### src/rtl/fwd_scoreboard.sv
// Forwarding/hazard scoreboard: shift register of in-flight destination tags,
// youngest-producer forward select, load-use stall. Optional stall counter: FWD_SCOREBOARD_STATS_EN.
module fwd_scoreboard #(
    parameter int unsigned NUM_SRC  = 2,
    parameter int unsigned DEPTH    = 2,
    parameter int unsigned AW       = 5,
    parameter int unsigned LOAD_LAT = 1,
    localparam int unsigned SW      = $clog2(DEPTH + 1)
) (
    input  logic                  clk,
    input  logic                  rst,
    input  logic                  id_valid,
    input  logic [NUM_SRC*AW-1:0] id_src,
    input  logic [NUM_SRC-1:0]    id_src_used,
    input  logic [AW-1:0]         id_dst,
    input  logic                  id_we,
    input  logic                  id_is_load,
    input  logic                  hold,
    input  logic                  flush,
    output logic                  stall,
    output logic [NUM_SRC-1:0]    fwd_en,
    output logic [NUM_SRC*SW-1:0] fwd_sel,
    output logic [31:0]           stall_cnt
);

    logic [DEPTH:1]  v_q, v_d;
    logic [DEPTH:1]  ld_q, ld_d;
    logic [AW-1:0]   dst_q [1:DEPTH];
    logic [AW-1:0]   dst_d [1:DEPTH];

    logic            stall_req;
    logic            found;
    logic [AW-1:0]   src;
    logic            issue;

    // Slot 1 is the youngest; the first match from slot 1 upward is the producer.
    always_comb begin
        stall_req = 1'b0;
        fwd_en    = '0;
        fwd_sel   = '0;
        found     = 1'b0;
        src       = '0;
        for (int unsigned i = 0; i < NUM_SRC; i++) begin
            src   = id_src[i*AW +: AW];
            found = 1'b0;
            for (int unsigned k = 1; k <= DEPTH; k++) begin
                if (!found && id_src_used[i] && (src != '0) && v_q[k] && (dst_q[k] == src)) begin
                    found = 1'b1;
                    if (ld_q[k] && (k <= LOAD_LAT)) begin
                        stall_req = 1'b1;
                    end else begin
                        fwd_en[i]            = 1'b1;
                        fwd_sel[i*SW +: SW]  = SW'(k);
                    end
                end
            end
        end
    end

    assign stall = stall_req && id_valid && !flush && !hold;
    assign issue = id_valid && !flush && !stall;

    always_comb begin
        v_d  = v_q;
        ld_d = ld_q;
        for (int unsigned k = 1; k <= DEPTH; k++) begin
            dst_d[k] = dst_q[k];
        end
        if (!hold) begin
            for (int unsigned k = 2; k <= DEPTH; k++) begin
                v_d[k]   = v_q[k-1];
                ld_d[k]  = ld_q[k-1];
                dst_d[k] = dst_q[k-1];
            end
            v_d[1]   = issue && id_we && (id_dst != '0);
            ld_d[1]  = issue && id_is_load;
            dst_d[1] = id_dst;
        end
    end

    always_ff @(posedge clk) begin
        if (rst) begin
            v_q  <= '0;
            ld_q <= '0;
            for (int unsigned k = 1; k <= DEPTH; k++) begin
                dst_q[k] <= '0;
            end
        end else begin
            v_q  <= v_d;
            ld_q <= ld_d;
            for (int unsigned k = 1; k <= DEPTH; k++) begin
                dst_q[k] <= dst_d[k];
            end
        end
    end

`ifdef FWD_SCOREBOARD_STATS_EN
    logic [31:0] cnt_q, cnt_d;

    always_comb begin
        cnt_d = cnt_q;
        if (stall && !hold && (cnt_q != '1)) begin
            cnt_d = cnt_q + 32'd1;
        end
    end

    always_ff @(posedge clk) begin
        if (rst) begin
            cnt_q <= '0;
        end else begin
            cnt_q <= cnt_d;
        end
    end

    assign stall_cnt = cnt_q;
`else
    assign stall_cnt = '0;
`endif

endmodule

### config.mk
export PLATFORM = asap7
export DESIGN_NAME = fwd_scoreboard
export DESIGN_NICKNAME = d
export VERILOG_FILES = /design/src/rtl/fwd_scoreboard.sv
export SDC_FILE = /design/constraint.sdc
export NUM_CORES = 1
export LEC_CHECK = 0
export BUFFER_PORTS_ARGS = -buffer_cell BUFx4_ASAP7_75t_R
export CORE_ASPECT_RATIO = 1.75
export CORE_MARGIN = 1
export CORE_UTILIZATION = 50
export CORNER = BC
export DETAILED_ROUTE_END_ITERATION = 10
export PLACE_DENSITY = 0.89
export SYNTH_ARGS = -nofsm -noshare
export SYNTH_HDL_FRONTEND = slang
export SYNTH_SLANG_ARGS = --single-unit
### constraint.sdc
# times in ps, capacitances in fF
create_clock -name clk -period 490 [get_ports clk]
set_input_delay 98 -clock clk [delete_from_list [all_inputs] [get_ports clk]]
set_output_delay 98 -clock clk [all_outputs]
set_load 1 [all_outputs]
After elaboration in Yosys (flattened, before gate mapping):

Memory sizes are Yosys's and may differ from the RTL's.
Index checks and enable logic that the tools add are counted.

* bits of input ports: 24
* memories: 1
* output and inout port bits: 39
* word-level logic and storage cells: 61
* register bits: 3
* RAM bits: 10

Memories
* dst_q: words 2, bits a word 5, read ports 2, clocked after Yosys merged registers in 0, write ports 2, RTL line 28 `logic [AW-1:0] dst_q [1:DEPTH];`

* eq/ne operators: 4
* mux-type cells: 22
* reductions and logical operators: 30
* bitwise gates (word level): 2

Operators with widths (number)
* $logic_and 1x1->1: 22
* $eq 5x5->1: 4
* $mux 1: 15
* $reduce_bool 5->1: 3
* $mux 10: 1
* $mux 5: 2
* $mux 2: 4
* $logic_not 1->1: 5
* $or 1x1->1: 2

Longest topological paths before layout:

Gate-level depths: netlist of the first run.

* depth in word-level cells: 14
* gate-level depth with buffers: 5

Least setup slack after synthesis of the first run:

OpenSTA, ideal clock, no wires.

* path type: input to output
* from: in id_src[2]
* to: out fwd_en[0]
* path buffers: 0
* cell stages on the path: 5
* slack: 181.9 ps
* arrival: 210.1 ps
* data required time: 392.0 ps
* cell sequence: XNOR2x1 OR4x1 OR4x2 AND5x2 OR2x2

* longest elaborated chain between the ends: 11
* elaborated cells between the ends (all ways): 14
* those cells by class: 2 x eq/ne; 3 x mux; 9 x reduce/logical

Ends and longest elaborated chain
* start: declaration: RTL line 13 `input logic [NUM_SRC*AW-1:0] id_src,`
* $reduce_bool 5->1: RTL line 47 `if (!found && id_src_used[i] && (src != '0) && v_q[k] && (dst_q[k] == src)) begin`
* $logic_and 1x1->1 (3 in series): RTL line 47
* $mux 1: RTL line 47
* $logic_not 1->1: RTL line 47
* $logic_and 1x1->1 (4 in series): RTL line 47
* $mux 1 (*): RTL line 47
* end: declaration: RTL line 21 `output logic [NUM_SRC-1:0] fwd_en,`

Every way passes the cells marked *; elsewhere a longest branch is shown, timed or not.

Final worst setup path of the first run:

Same ends and word-level chain as after synthesis.

==> run summary, run 1 <==
setup ws final: 139 ps
top cells by area, synth: DFFHQNx1 (25%), BUFx2 (17%), XOR2x2 (11%)
Clock Pin Slew Worst Setup and Hold Paths: 17 ps
synthesized netlist cell count: 129
Post-synth top flop: DFFHQNx1
Seq/Total Area, Yosys: 24.9%
WL per Instance: 1.48 um
M3 WL: 156 um
FFs w/ async S/R, synth: 0%
largest area contributor in the netlist: DFFHQNx1
status: finished clean
Slew headroom: 82.8%
RSZ-0062 raised after global routing: no
Initial Utilization: 52.8%
ant diodes: 0
ANT nets after route: 0
cell area after synthesis: 15.2 sq um
GRT overflow: 0
Vias: 1074
IO Port Bufs: 30
FF+latch count, synth: 13
Worst EP required: 392 ps
initial DRC count: 13
GR Util All Layers: 6.53%
Static Leak: 11.4 nW
vias in the first global route: 1154
max-slew violations: 0
# setup viols final: 0
Synthesis Warnings: 1
Avg Cell Area, Syn: 0.118 sq um
CTS tree: built
post-route cell area: 18.9 sq um
die height: 9.30 um
setup bufs post-CTS: 0
CTS root buf: BUFx2
cell area after placement: 18.6 sq um
flop-to-flop setup slack: 311 ps
Hold Path Class: reg -> reg
DRT M2 WL: 81 um
Vias/cell: 5.09
Num Clock Sinks: 13
Fin Setup TNS: 0 ps
total clock buffers created by CTS: 3
Hold Crit Depth: 2
Die W: 6.17 um
max-cap violations: 0
area grow syn2layout: 24.1%
dpl ws: 139 ps
worst-case clock skew: 1.55 ps
VDD IR max: 1.28 mV
total die area: 57.4 sq um
HPWL Detailed: 285 um
top cell type's share of synthesized area: 24.9%
startpoint types: input port
final hold vios: 0
post-CTS resize count: 0
first-pass GRT wire length: 467 um
residual DRC count: 0
CP Class: in -> out
GPL Wtd Cong: 0.500
Worst Path Arrival: 253 ps
area of the core: 28.8 sq um
drt pass-1 iters: 2
FMAX: 2850 MHz
share of post-route cells with drive strength above 1: 42.1%
Ports: 63
CP Max Fanout: 4
fin crit share: 71.7%
clock latency on the worst-skew pair: 30 ps
largest net degree at the start of global routing: 21
crit path capture type: primary output
Hold Buf Count CTS: 0
DRT Wirelength: 312 um
Rows: 26
NumNets Final: 184
worst-margin pin slew: 55.0 ps
M4 Wirelength: 43 um
clock buffer depth: 2
Yosys cell types: 22
fin crit period: 351 ps
reg2reg path depth: 5
Pwr Density: 5290 nW/um^2
# H-tree levels: 1
-- worst max-delay path, cell delays in order --
cell and delay [ps]:
BUFx4 18, XNOR2x1 15, OR4x1 27, OR4x2 38, AND5x2 22, OR2x2 16, BUFx4 18
-- path summary, 6_finish.rpt --
path                                  end        start
worst max-delay path            fwd_en[0]    id_src[2]
worst min-delay path               v_q[1]       v_q[1]
worst max register to register    ld_q[1]  dst_q[1][2]
worst min register to register     v_q[1]       v_q[1]
-- flip-flops by register name (all words and copies together) (netlist names) --
register  flops
dst_q        10
ld_q          1
v_q           2
-- synthesized netlist by cell type, types with 2 or more instances --
cell type	instances
AO21x1	2
OR2x2	7
XNOR2x1	7
INVx1	11
AND5x1	2
OR5x1	4
XOR2x2	10
NAND2x1	9
AO32x1	2
DFFHQNx1	13
XNOR2x2	2
AND3x1	4
OA211x2	11
NOR2x1	3
BUFx2	35
-- placed cells by master (no fill, tap or decap), types with 3 or more instances in the layout --
cell / instances
XOR2x2: 10
BUFx4: 30
XNOR2x1: 7
TIELOx1: 32
AND3x1: 4
NOR2x1: 3
BUFx2: 4
OR2x2: 7
OA211x2: 11
OR5x1: 4
NAND2x1: 9
INVx1: 11
DFFHQNx1: 13
-- metal layers --
layer	vias to the layer above	GRT usage [%]	share of wire [%]
M7	-	0	0
M6	0	0	0
M5	0	4.40	9.6
M4	34	4.19	14
M3	91	13.9	50
M2	530	9.23	26
M1	419	-	-
-- power by group --
group,internal (W),total (W),switching (W)
combinational,0.0000186,0.0000309,0.0000123
clock,0.0000109,0.0000235,0.0000126
sequential,0.0000424,0.0000456,0.00000314
total,0.0000719,0.000100,0.0000280
-- per-stage QoR --
step	power [W]	std cells	util (%)	hold WS [ps]
after floorplan	0.0000727	160	-	49.6
after global placement	0.0000767	207	64.6	52.4
after detailed placement	0.0000774	207	64.6	52.3
after CTS	0.0000997	211	65.6	52.8
after global routing	0.000102	211	65.6	53.6
final	0.000100	211	65.6	53.1
-- cell families (layout without fill, tap and decap cells) --
logic type / after synthesis / in the layout / synth area share, %
xor+xnor: 19 / 19 / 20.7
other cells: 1 / 32 / 0.287
flops: 13 / 13 / 24.9
compound gates: 15 / 15 / 11.1
buf+inv: 46 / 45 / 19.9
simple gates: 35 / 35 / 23.1
-- cell type report --
type,instances,area (sq um)
fillers,163,9.91
multi-input cells,69,8.35
flip-flops and latches,13,3.79
repair buffers,30,3.06
well taps,52,1.52
tie cells,32,1.40
inverters,11,0.481
clock buffers,4,0.292
(Power assumes the default switching activity.)
==> run 2, diff against run 1 <==
--- a/config.mk
+++ b/config.mk
@@ -5,13 +5,14 @@
 export SDC_FILE = /design/constraint.sdc
 export NUM_CORES = 1
 export LEC_CHECK = 0
+export ABC_AREA = 1
 export BUFFER_PORTS_ARGS = -buffer_cell BUFx4_ASAP7_75t_R
 export CORE_ASPECT_RATIO = 1.75
 export CORE_MARGIN = 1
-export CORE_UTILIZATION = 50
+export CORE_UTILIZATION = 48
 export CORNER = BC
 export DETAILED_ROUTE_END_ITERATION = 10
-export PLACE_DENSITY = 0.89
+export PLACE_DENSITY = 0.84
 export SYNTH_ARGS = -nofsm -noshare
 export SYNTH_HDL_FRONTEND = slang
 export SYNTH_SLANG_ARGS = --single-unit
==> constraint.sdc (replaced) <==
# times in ps, capacitances in fF
create_clock -name clk -period 340 [get_ports clk]
set_input_delay 68 -clock clk [delete_from_list [all_inputs] [get_ports clk]]
set_output_delay 68 -clock clk [all_outputs]
set_load 1 [all_outputs]
==> run 2 against run 1 <==
Compared with the run above: count of clock-buffer cells in the layout unchanged; clock skew increased by 0.49 ps; combinational power increased by 71%; largest cell class unchanged.
==> run summary, run 2 <==
status: finished clean
Hold Path Class: reg -> reg
worst-margin pin slew: 44.5 ps
vias in the first global route: 1243
placed cells: 233
post-route insts no fill: 237
top cells by area, synth: DFFHQNx1 (22%), BUFx2 (14%), XOR2x2 (10%)
Vias/cell: 4.76
post-CTS resize count: 0
Worst Hold Launch: v_q[2]
leading cell type in the layout, fill and taps excluded: TIELOx1
Die W: 6.54 um
setup bufs post-CTS: 0
share of post-route cells with drive strength above 1: 38.0%
max-cap violations: 0
total clock buffers created by CTS: 3
GPL Wtd Cong: 0.508
Largest register FFs: 10
Static Leak: 12.1 nW
ant diodes: 0
Rows: 29
CP Max Fanout: 4
# H-tree levels: 1
synthesized netlist cell count: 150
startpoint types: register
Hold Buf Count CTS: 0
FMAX: 3770 MHz
Ports: 63
fin crit share: 78.0%
Post-synth top flop: DFFHQNx1
area of the core: 35.1 sq um
FF-to-FF End: v_q[1]
critical-path cell list: XNOR2x1, NOR2x2, NAND2x2, NOR3x2, NAND2x1, OAI21x1, BUFx4
DRT Wirelength: 321 um
WL per Instance: 1.35 um
first-pass GRT wire length: 510 um
largest net degree at the start of global routing: 18
Avg Cell Area, Syn: 0.116 sq um
GRT overflow: 0
Num Clock Sinks: 13
biggest regs: dst_q (10), v_q (2), ld_q (1)
cell area after synthesis: 17.3 sq um
HPWL Detailed: 300 um
crit path capture type: primary output
final hold vios: 0
Worst EP required: 272 ps
ANT nets after route: 0
Synth top cells by count: BUFx2 (34), NAND2x1 (15), DFFHQNx1 (13), INVx1 (13), XOR2x2 (11)
Yosys cell types: 27
VDD IR max: 1.80 mV
CP bufs+invs: 1
Most flops, register: dst_q
Slew headroom: 86.1%
IO Port Bufs: 30
flop-to-flop setup slack: 173 ps
cell at the slowest stage of the critical path: DFFHQNx1
Pwr Density: 7250 nW/um^2
FFs w/ async S/R, synth: 0%
die height: 9.95 um
FF+latch count, synth: 13
top cell type's share of synthesized area: 21.9%
Synthesis Warnings: 1
RR Startpoint: dst_q[1][0]
initial DRC count: 4
CTS tree: built
GR Util All Layers: 6.35%
worst-case clock skew: 2.04 ps
CP Class: reg -> out
CP top delay family: simple AND/OR/NAND/NOR gates
NumNets Final: 204
Clock Pin Slew Worst Setup and Hold Paths: 17 ps
area grow syn2layout: 21.6%
max-slew violations: 0
drt pass-1 iters: 2
critical path's largest stage delay: 54 ps
Worst Path Arrival: 197 ps
clock buffer depth: 2
Seq/Total Area, Yosys: 21.9%
Min-Delay Endpoint: v_q[2]
Hold Crit Depth: 1
CTS root buf: BUFx2
Fin Setup TNS: 0 ps
clock latency on the worst-skew pair: 30 ps
fin crit period: 265 ps
Initial Utilization: 49.4%
residual DRC count: 0
Vias: 1129
most common cell in the netlist: BUFx2
RSZ-0062 raised after global routing: no
final core utilization: 60.1%
total die area: 65.1 sq um
most frequent cells in the layout: TIELOx1 (32), BUFx4 (30), NAND2x1 (15), INVx1 (13), DFFHQNx1 (13)
total design power: 0.000153 W
# setup viols final: 0
largest area contributor in the netlist: DFFHQNx1
reg2reg path depth: 7
-- run 2: how the worst max path moves through the flow --
stage,from,end,cells after the start
after floorplan,hold,stall,6
after global placement,id_src[1],fwd_en[0],9
after detailed placement,id_src[1],fwd_en[0],9
after CTS,dst_q[1][0],fwd_en[1],7
after global routing,dst_q[1][0],fwd_en[1],7
final,dst_q[1][0],fwd_en[1],7
-- run 2: logic make-up after synthesis --
| family | after synthesis | share of synthesized area (%) |
|---|---|---|
| buffers and inverters | 50 | 18.9 |
| AND/OR/NAND/NOR | 43 | 26.6 |
| AO/OA/AOI/OAI | 26 | 16.5 |
| XOR/XNOR | 17 | 15.9 |
| flip-flops | 13 | 21.9 |
| other | 1 | 0.252 |
-- run 2: area by class of cell --
cell class	count	area [sq um]
fill	211	14.0
sequential	13	3.79
timing repair buffer	30	3.06
inverter	14	0.627
multi-input combinational	86	10.2
tie	32	1.40
tap	58	1.69
clock buffer	4	0.292
-- run 2: worst reg2reg max path, stage by stage (launching register included) --
cell and delay [ps]:
DFFHQNx1 54, XNOR2x1 26, NOR2x2 13, NAND2x2 13, NOR3x2 15, OAI21x1 19
NAND2x1 10, AOI21x1 9
-- run 2: where the power goes --
part / switching (W) / internal (W) / leakage, nW
logic: 0.0000242 / 0.0000285 / 9.86
registers: 0.00000538 / 0.0000613 / 2.10
clock network: 0.0000178 / 0.0000156 / 0.174
total: 0.0000474 / 0.000105 / 12.1
-- run 2: routing by layer --
layer	track usage (%)	share of wire [%]	vias to the layer above	routed length, um
M1	-	-	465	-
M2	8.18	25	565	80
M3	14.6	54	73	174
M4	3.28	11	26	36
M5	4.56	8.7	0	28
M6	0	0	0	0
M7	0	0	-	0
-- run 2: metrics by stage --
step,hold slack (ps),cell area [sq um],setup slack (ps)
after floorplan,37.3,18.7,119
after global placement,39.0,20.8,79.1
after detailed placement,41.3,20.8,78.6
after CTS,41.4,21.1,74.2
after global routing,42.0,21.1,68.1
final,40.9,21.1,74.7
==> run 3, diff against run 2 <==
--- a/config.mk
+++ b/config.mk
@@ -9,10 +9,10 @@
 export BUFFER_PORTS_ARGS = -buffer_cell BUFx4_ASAP7_75t_R
 export CORE_ASPECT_RATIO = 1.75
 export CORE_MARGIN = 1
-export CORE_UTILIZATION = 48
+export CORE_UTILIZATION = 44
 export CORNER = BC
 export DETAILED_ROUTE_END_ITERATION = 10
-export PLACE_DENSITY = 0.84
+export PLACE_DENSITY = 0.82
 export SYNTH_ARGS = -nofsm -noshare
 export SYNTH_HDL_FRONTEND = slang
 export SYNTH_SLANG_ARGS = --single-unit
==> constraint.sdc (replaced) <==
# times in ps, capacitances in fF
create_clock -name clk -period 240 [get_ports clk]
set_input_delay 48 -clock clk [delete_from_list [all_inputs] [get_ports clk]]
set_output_delay 48 -clock clk [all_outputs]
set_load 1 [all_outputs]
==> run 3 against run 2 <==
Compared with the run above: via count is 1.9% higher; final cell count up 3.8%; clock skew is 0.64 ps lower; critical path type unchanged; critical endpoint unchanged; largest power group unchanged.
==> run summary, run 3 (synthesized netlist as in run 2, its figures left out) <==
Initial Utilization: 45.6%
GR Util All Layers: 5.57%
largest net degree at the start of global routing: 18
Filler Cell Count: 237
most frequent cells in the layout: TIELOx1 (32), BUFx4 (30), NAND2x1 (15), INVx1 (12), XOR2x2 (11)
Vias/cell: 4.67
critical-path cell list: XNOR2x1, NOR2x2, NAND2x2, NOR3x2, NAND2x1, OAI21x1, BUFx4
CTS tree: built
drt pass-1 iters: 2
clock buffer depth: 2
Slew headroom: 87.6%
Largest register FFs: 10
DRT Wirelength: 313 um
FF-to-FF End: ld_q[1]
DRT M2 WL: 79 um
fin crit period: 235 ps
Worst EP required: 192 ps
max-cap violations: 0
Switch Pwr: 0.0000680 W
Worst Path Arrival: 187 ps
M4 Wirelength: 46 um
CP bufs+invs: 1
CP Class: reg -> out
worst-margin pin slew: 39.6 ps
total design power: 0.000220 W
Sw Share: 30.9%
Clk pwr share: 21.8%
ANT nets after route: 0
die height: 10.3 um
status: finished clean
WL per Instance: 1.27 um
Comb power frac: 35.4%
Pint: 0.000152 W
Most flops, register: dst_q
Hold Buf Count CTS: 0
Num Clock Sinks: 13
vias in the first global route: 1233
area of the multi-input gates: 10.2 sq um
HPWL Detailed: 281 um
Vias: 1150
fin crit share: 97.8%
VDD IR max: 2.92 mV
flop-to-flop setup slack: 72 ps
startpoint types: register
crit path capture type: primary output
total clock buffers created by CTS: 3
IO Port Bufs: 30
M3 WL: 160 um
reg2reg path depth: 8
CP top delay family: simple AND/OR/NAND/NOR gates
Rows: 30
Die W: 6.74 um
Fin Setup TNS: 0 ps
initial DRC count: 20
RR Startpoint: dst_q[1][3]
leading cell type in the layout, fill and taps excluded: TIELOx1
FF+latch area: 3.83 sq um
CP Max Fanout: 4
Clock Pin Slew Worst Setup and Hold Paths: 17 ps
Worst Hold Launch: rst
# setup viols final: 0
clock latency on the worst-skew pair: 30 ps
RSZ-0062 raised after global routing: yes
GPL Wtd Cong: 0.488
share of post-route cells with drive strength above 1: 42.5%
cell area after placement: 20.9 sq um
part of the power in registers: 42.8%
# H-tree levels: 1
Ports: 63
residual DRC count: 0
Hold Path Class: in -> reg
GRT overflow: 0
Hold Crit Depth: 2
CTS root buf: BUFx2
total die area: 69.5 sq um
Min-Delay Endpoint: ld_q[1]
worst-case clock skew: 1.39 ps
max-slew violations: 0
area grow syn2layout: 25.8%
biggest regs: dst_q (10), v_q (2), ld_q (1)
post-route cell area: 21.8 sq um
first-pass GRT wire length: 482 um
ant diodes: 0
final hold vios: 0
NumNets Final: 211
cell at the slowest stage of the critical path: DFFHQNx2
FMAX: 4260 MHz
Pwr Density: 10100 nW/um^2
Min Hold Slack: 32.0 ps
critical path's largest stage delay: 49 ps
area of the core: 38.1 sq um
Static Leak: 13.1 nW
[run 3: power groups by stage]
stage,Combinational (W),Sequential (W),Clock (W)
finish,0.0000780,0.0000942,0.0000480
global route,0.0000811,0.0000945,0.0000507
CTS,0.0000746,0.0000945,0.0000489
detailed placement,0.0000745,0.0000970,0
global placement,0.0000742,0.0000969,0
floorplan,0.0000660,0.0000961,0
[run 3: routing by layer]
layer | global-route usage, % | share of wire (%)
M3 | 11.6 | 51
M7 | 0 | 0
M4 | 3.79 | 15
M2 | 7.47 | 25
M6 | 0 | 0
M5 | 4.24 | 8.3
[run 3: worst reg2reg max path, stage delays in order (launching register included)]
cell      delay (ps)
DFFHQNx2          52
XNOR2x2           28
NOR2x2             9
NAND2x2           11
NOR3x2            13
OAI21x1           16
BUFx3             16
NAND2x1            6
AOI21x1            9
[run 3: per-stage QoR]
step,utilization [%],setup WS [ps],cells
3_3_place_gp,55.0,20.4,236
4_1_cts,55.9,0.101,240
6_report,57.3,5.36,246
2_1_floorplan,-,54.6,181
3_5_place_dp,55.0,19.9,236
5_1_grt,57.3,-0.240,246
[run 3: cell type report]
cell class | instances | area share [%]
Inverter | 14 | 2.94
Multi-Input combinational cell | 86 | 46.9
Clock buffer | 4 | 1.34
Timing Repair Buffer | 37 | 16.8
Tap cell | 60 | 8.02
Tie cell | 32 | 6.42
Sequential cell | 13 | 17.6
[run 3: worst max path at each step]
stage | start | to | cells after the start
after floorplan | dst_q[1][0] | fwd_en[0] | 7
after global placement | id_src[8] | fwd_en[1] | 7
after detailed placement | id_src[1] | fwd_en[0] | 9
after CTS | dst_q[1][4] | fwd_en[0] | 8
after global routing | dst_q[1][3] | fwd_en[0] | 8
final | dst_q[1][0] | fwd_en[1] | 7
[run 3: timing repair]
item                       in CTS  in global routing
pin swaps                       0                  2
setup endpoints to repair       4                  4
setup buffers                   0                  6
resized for setup               2                  2
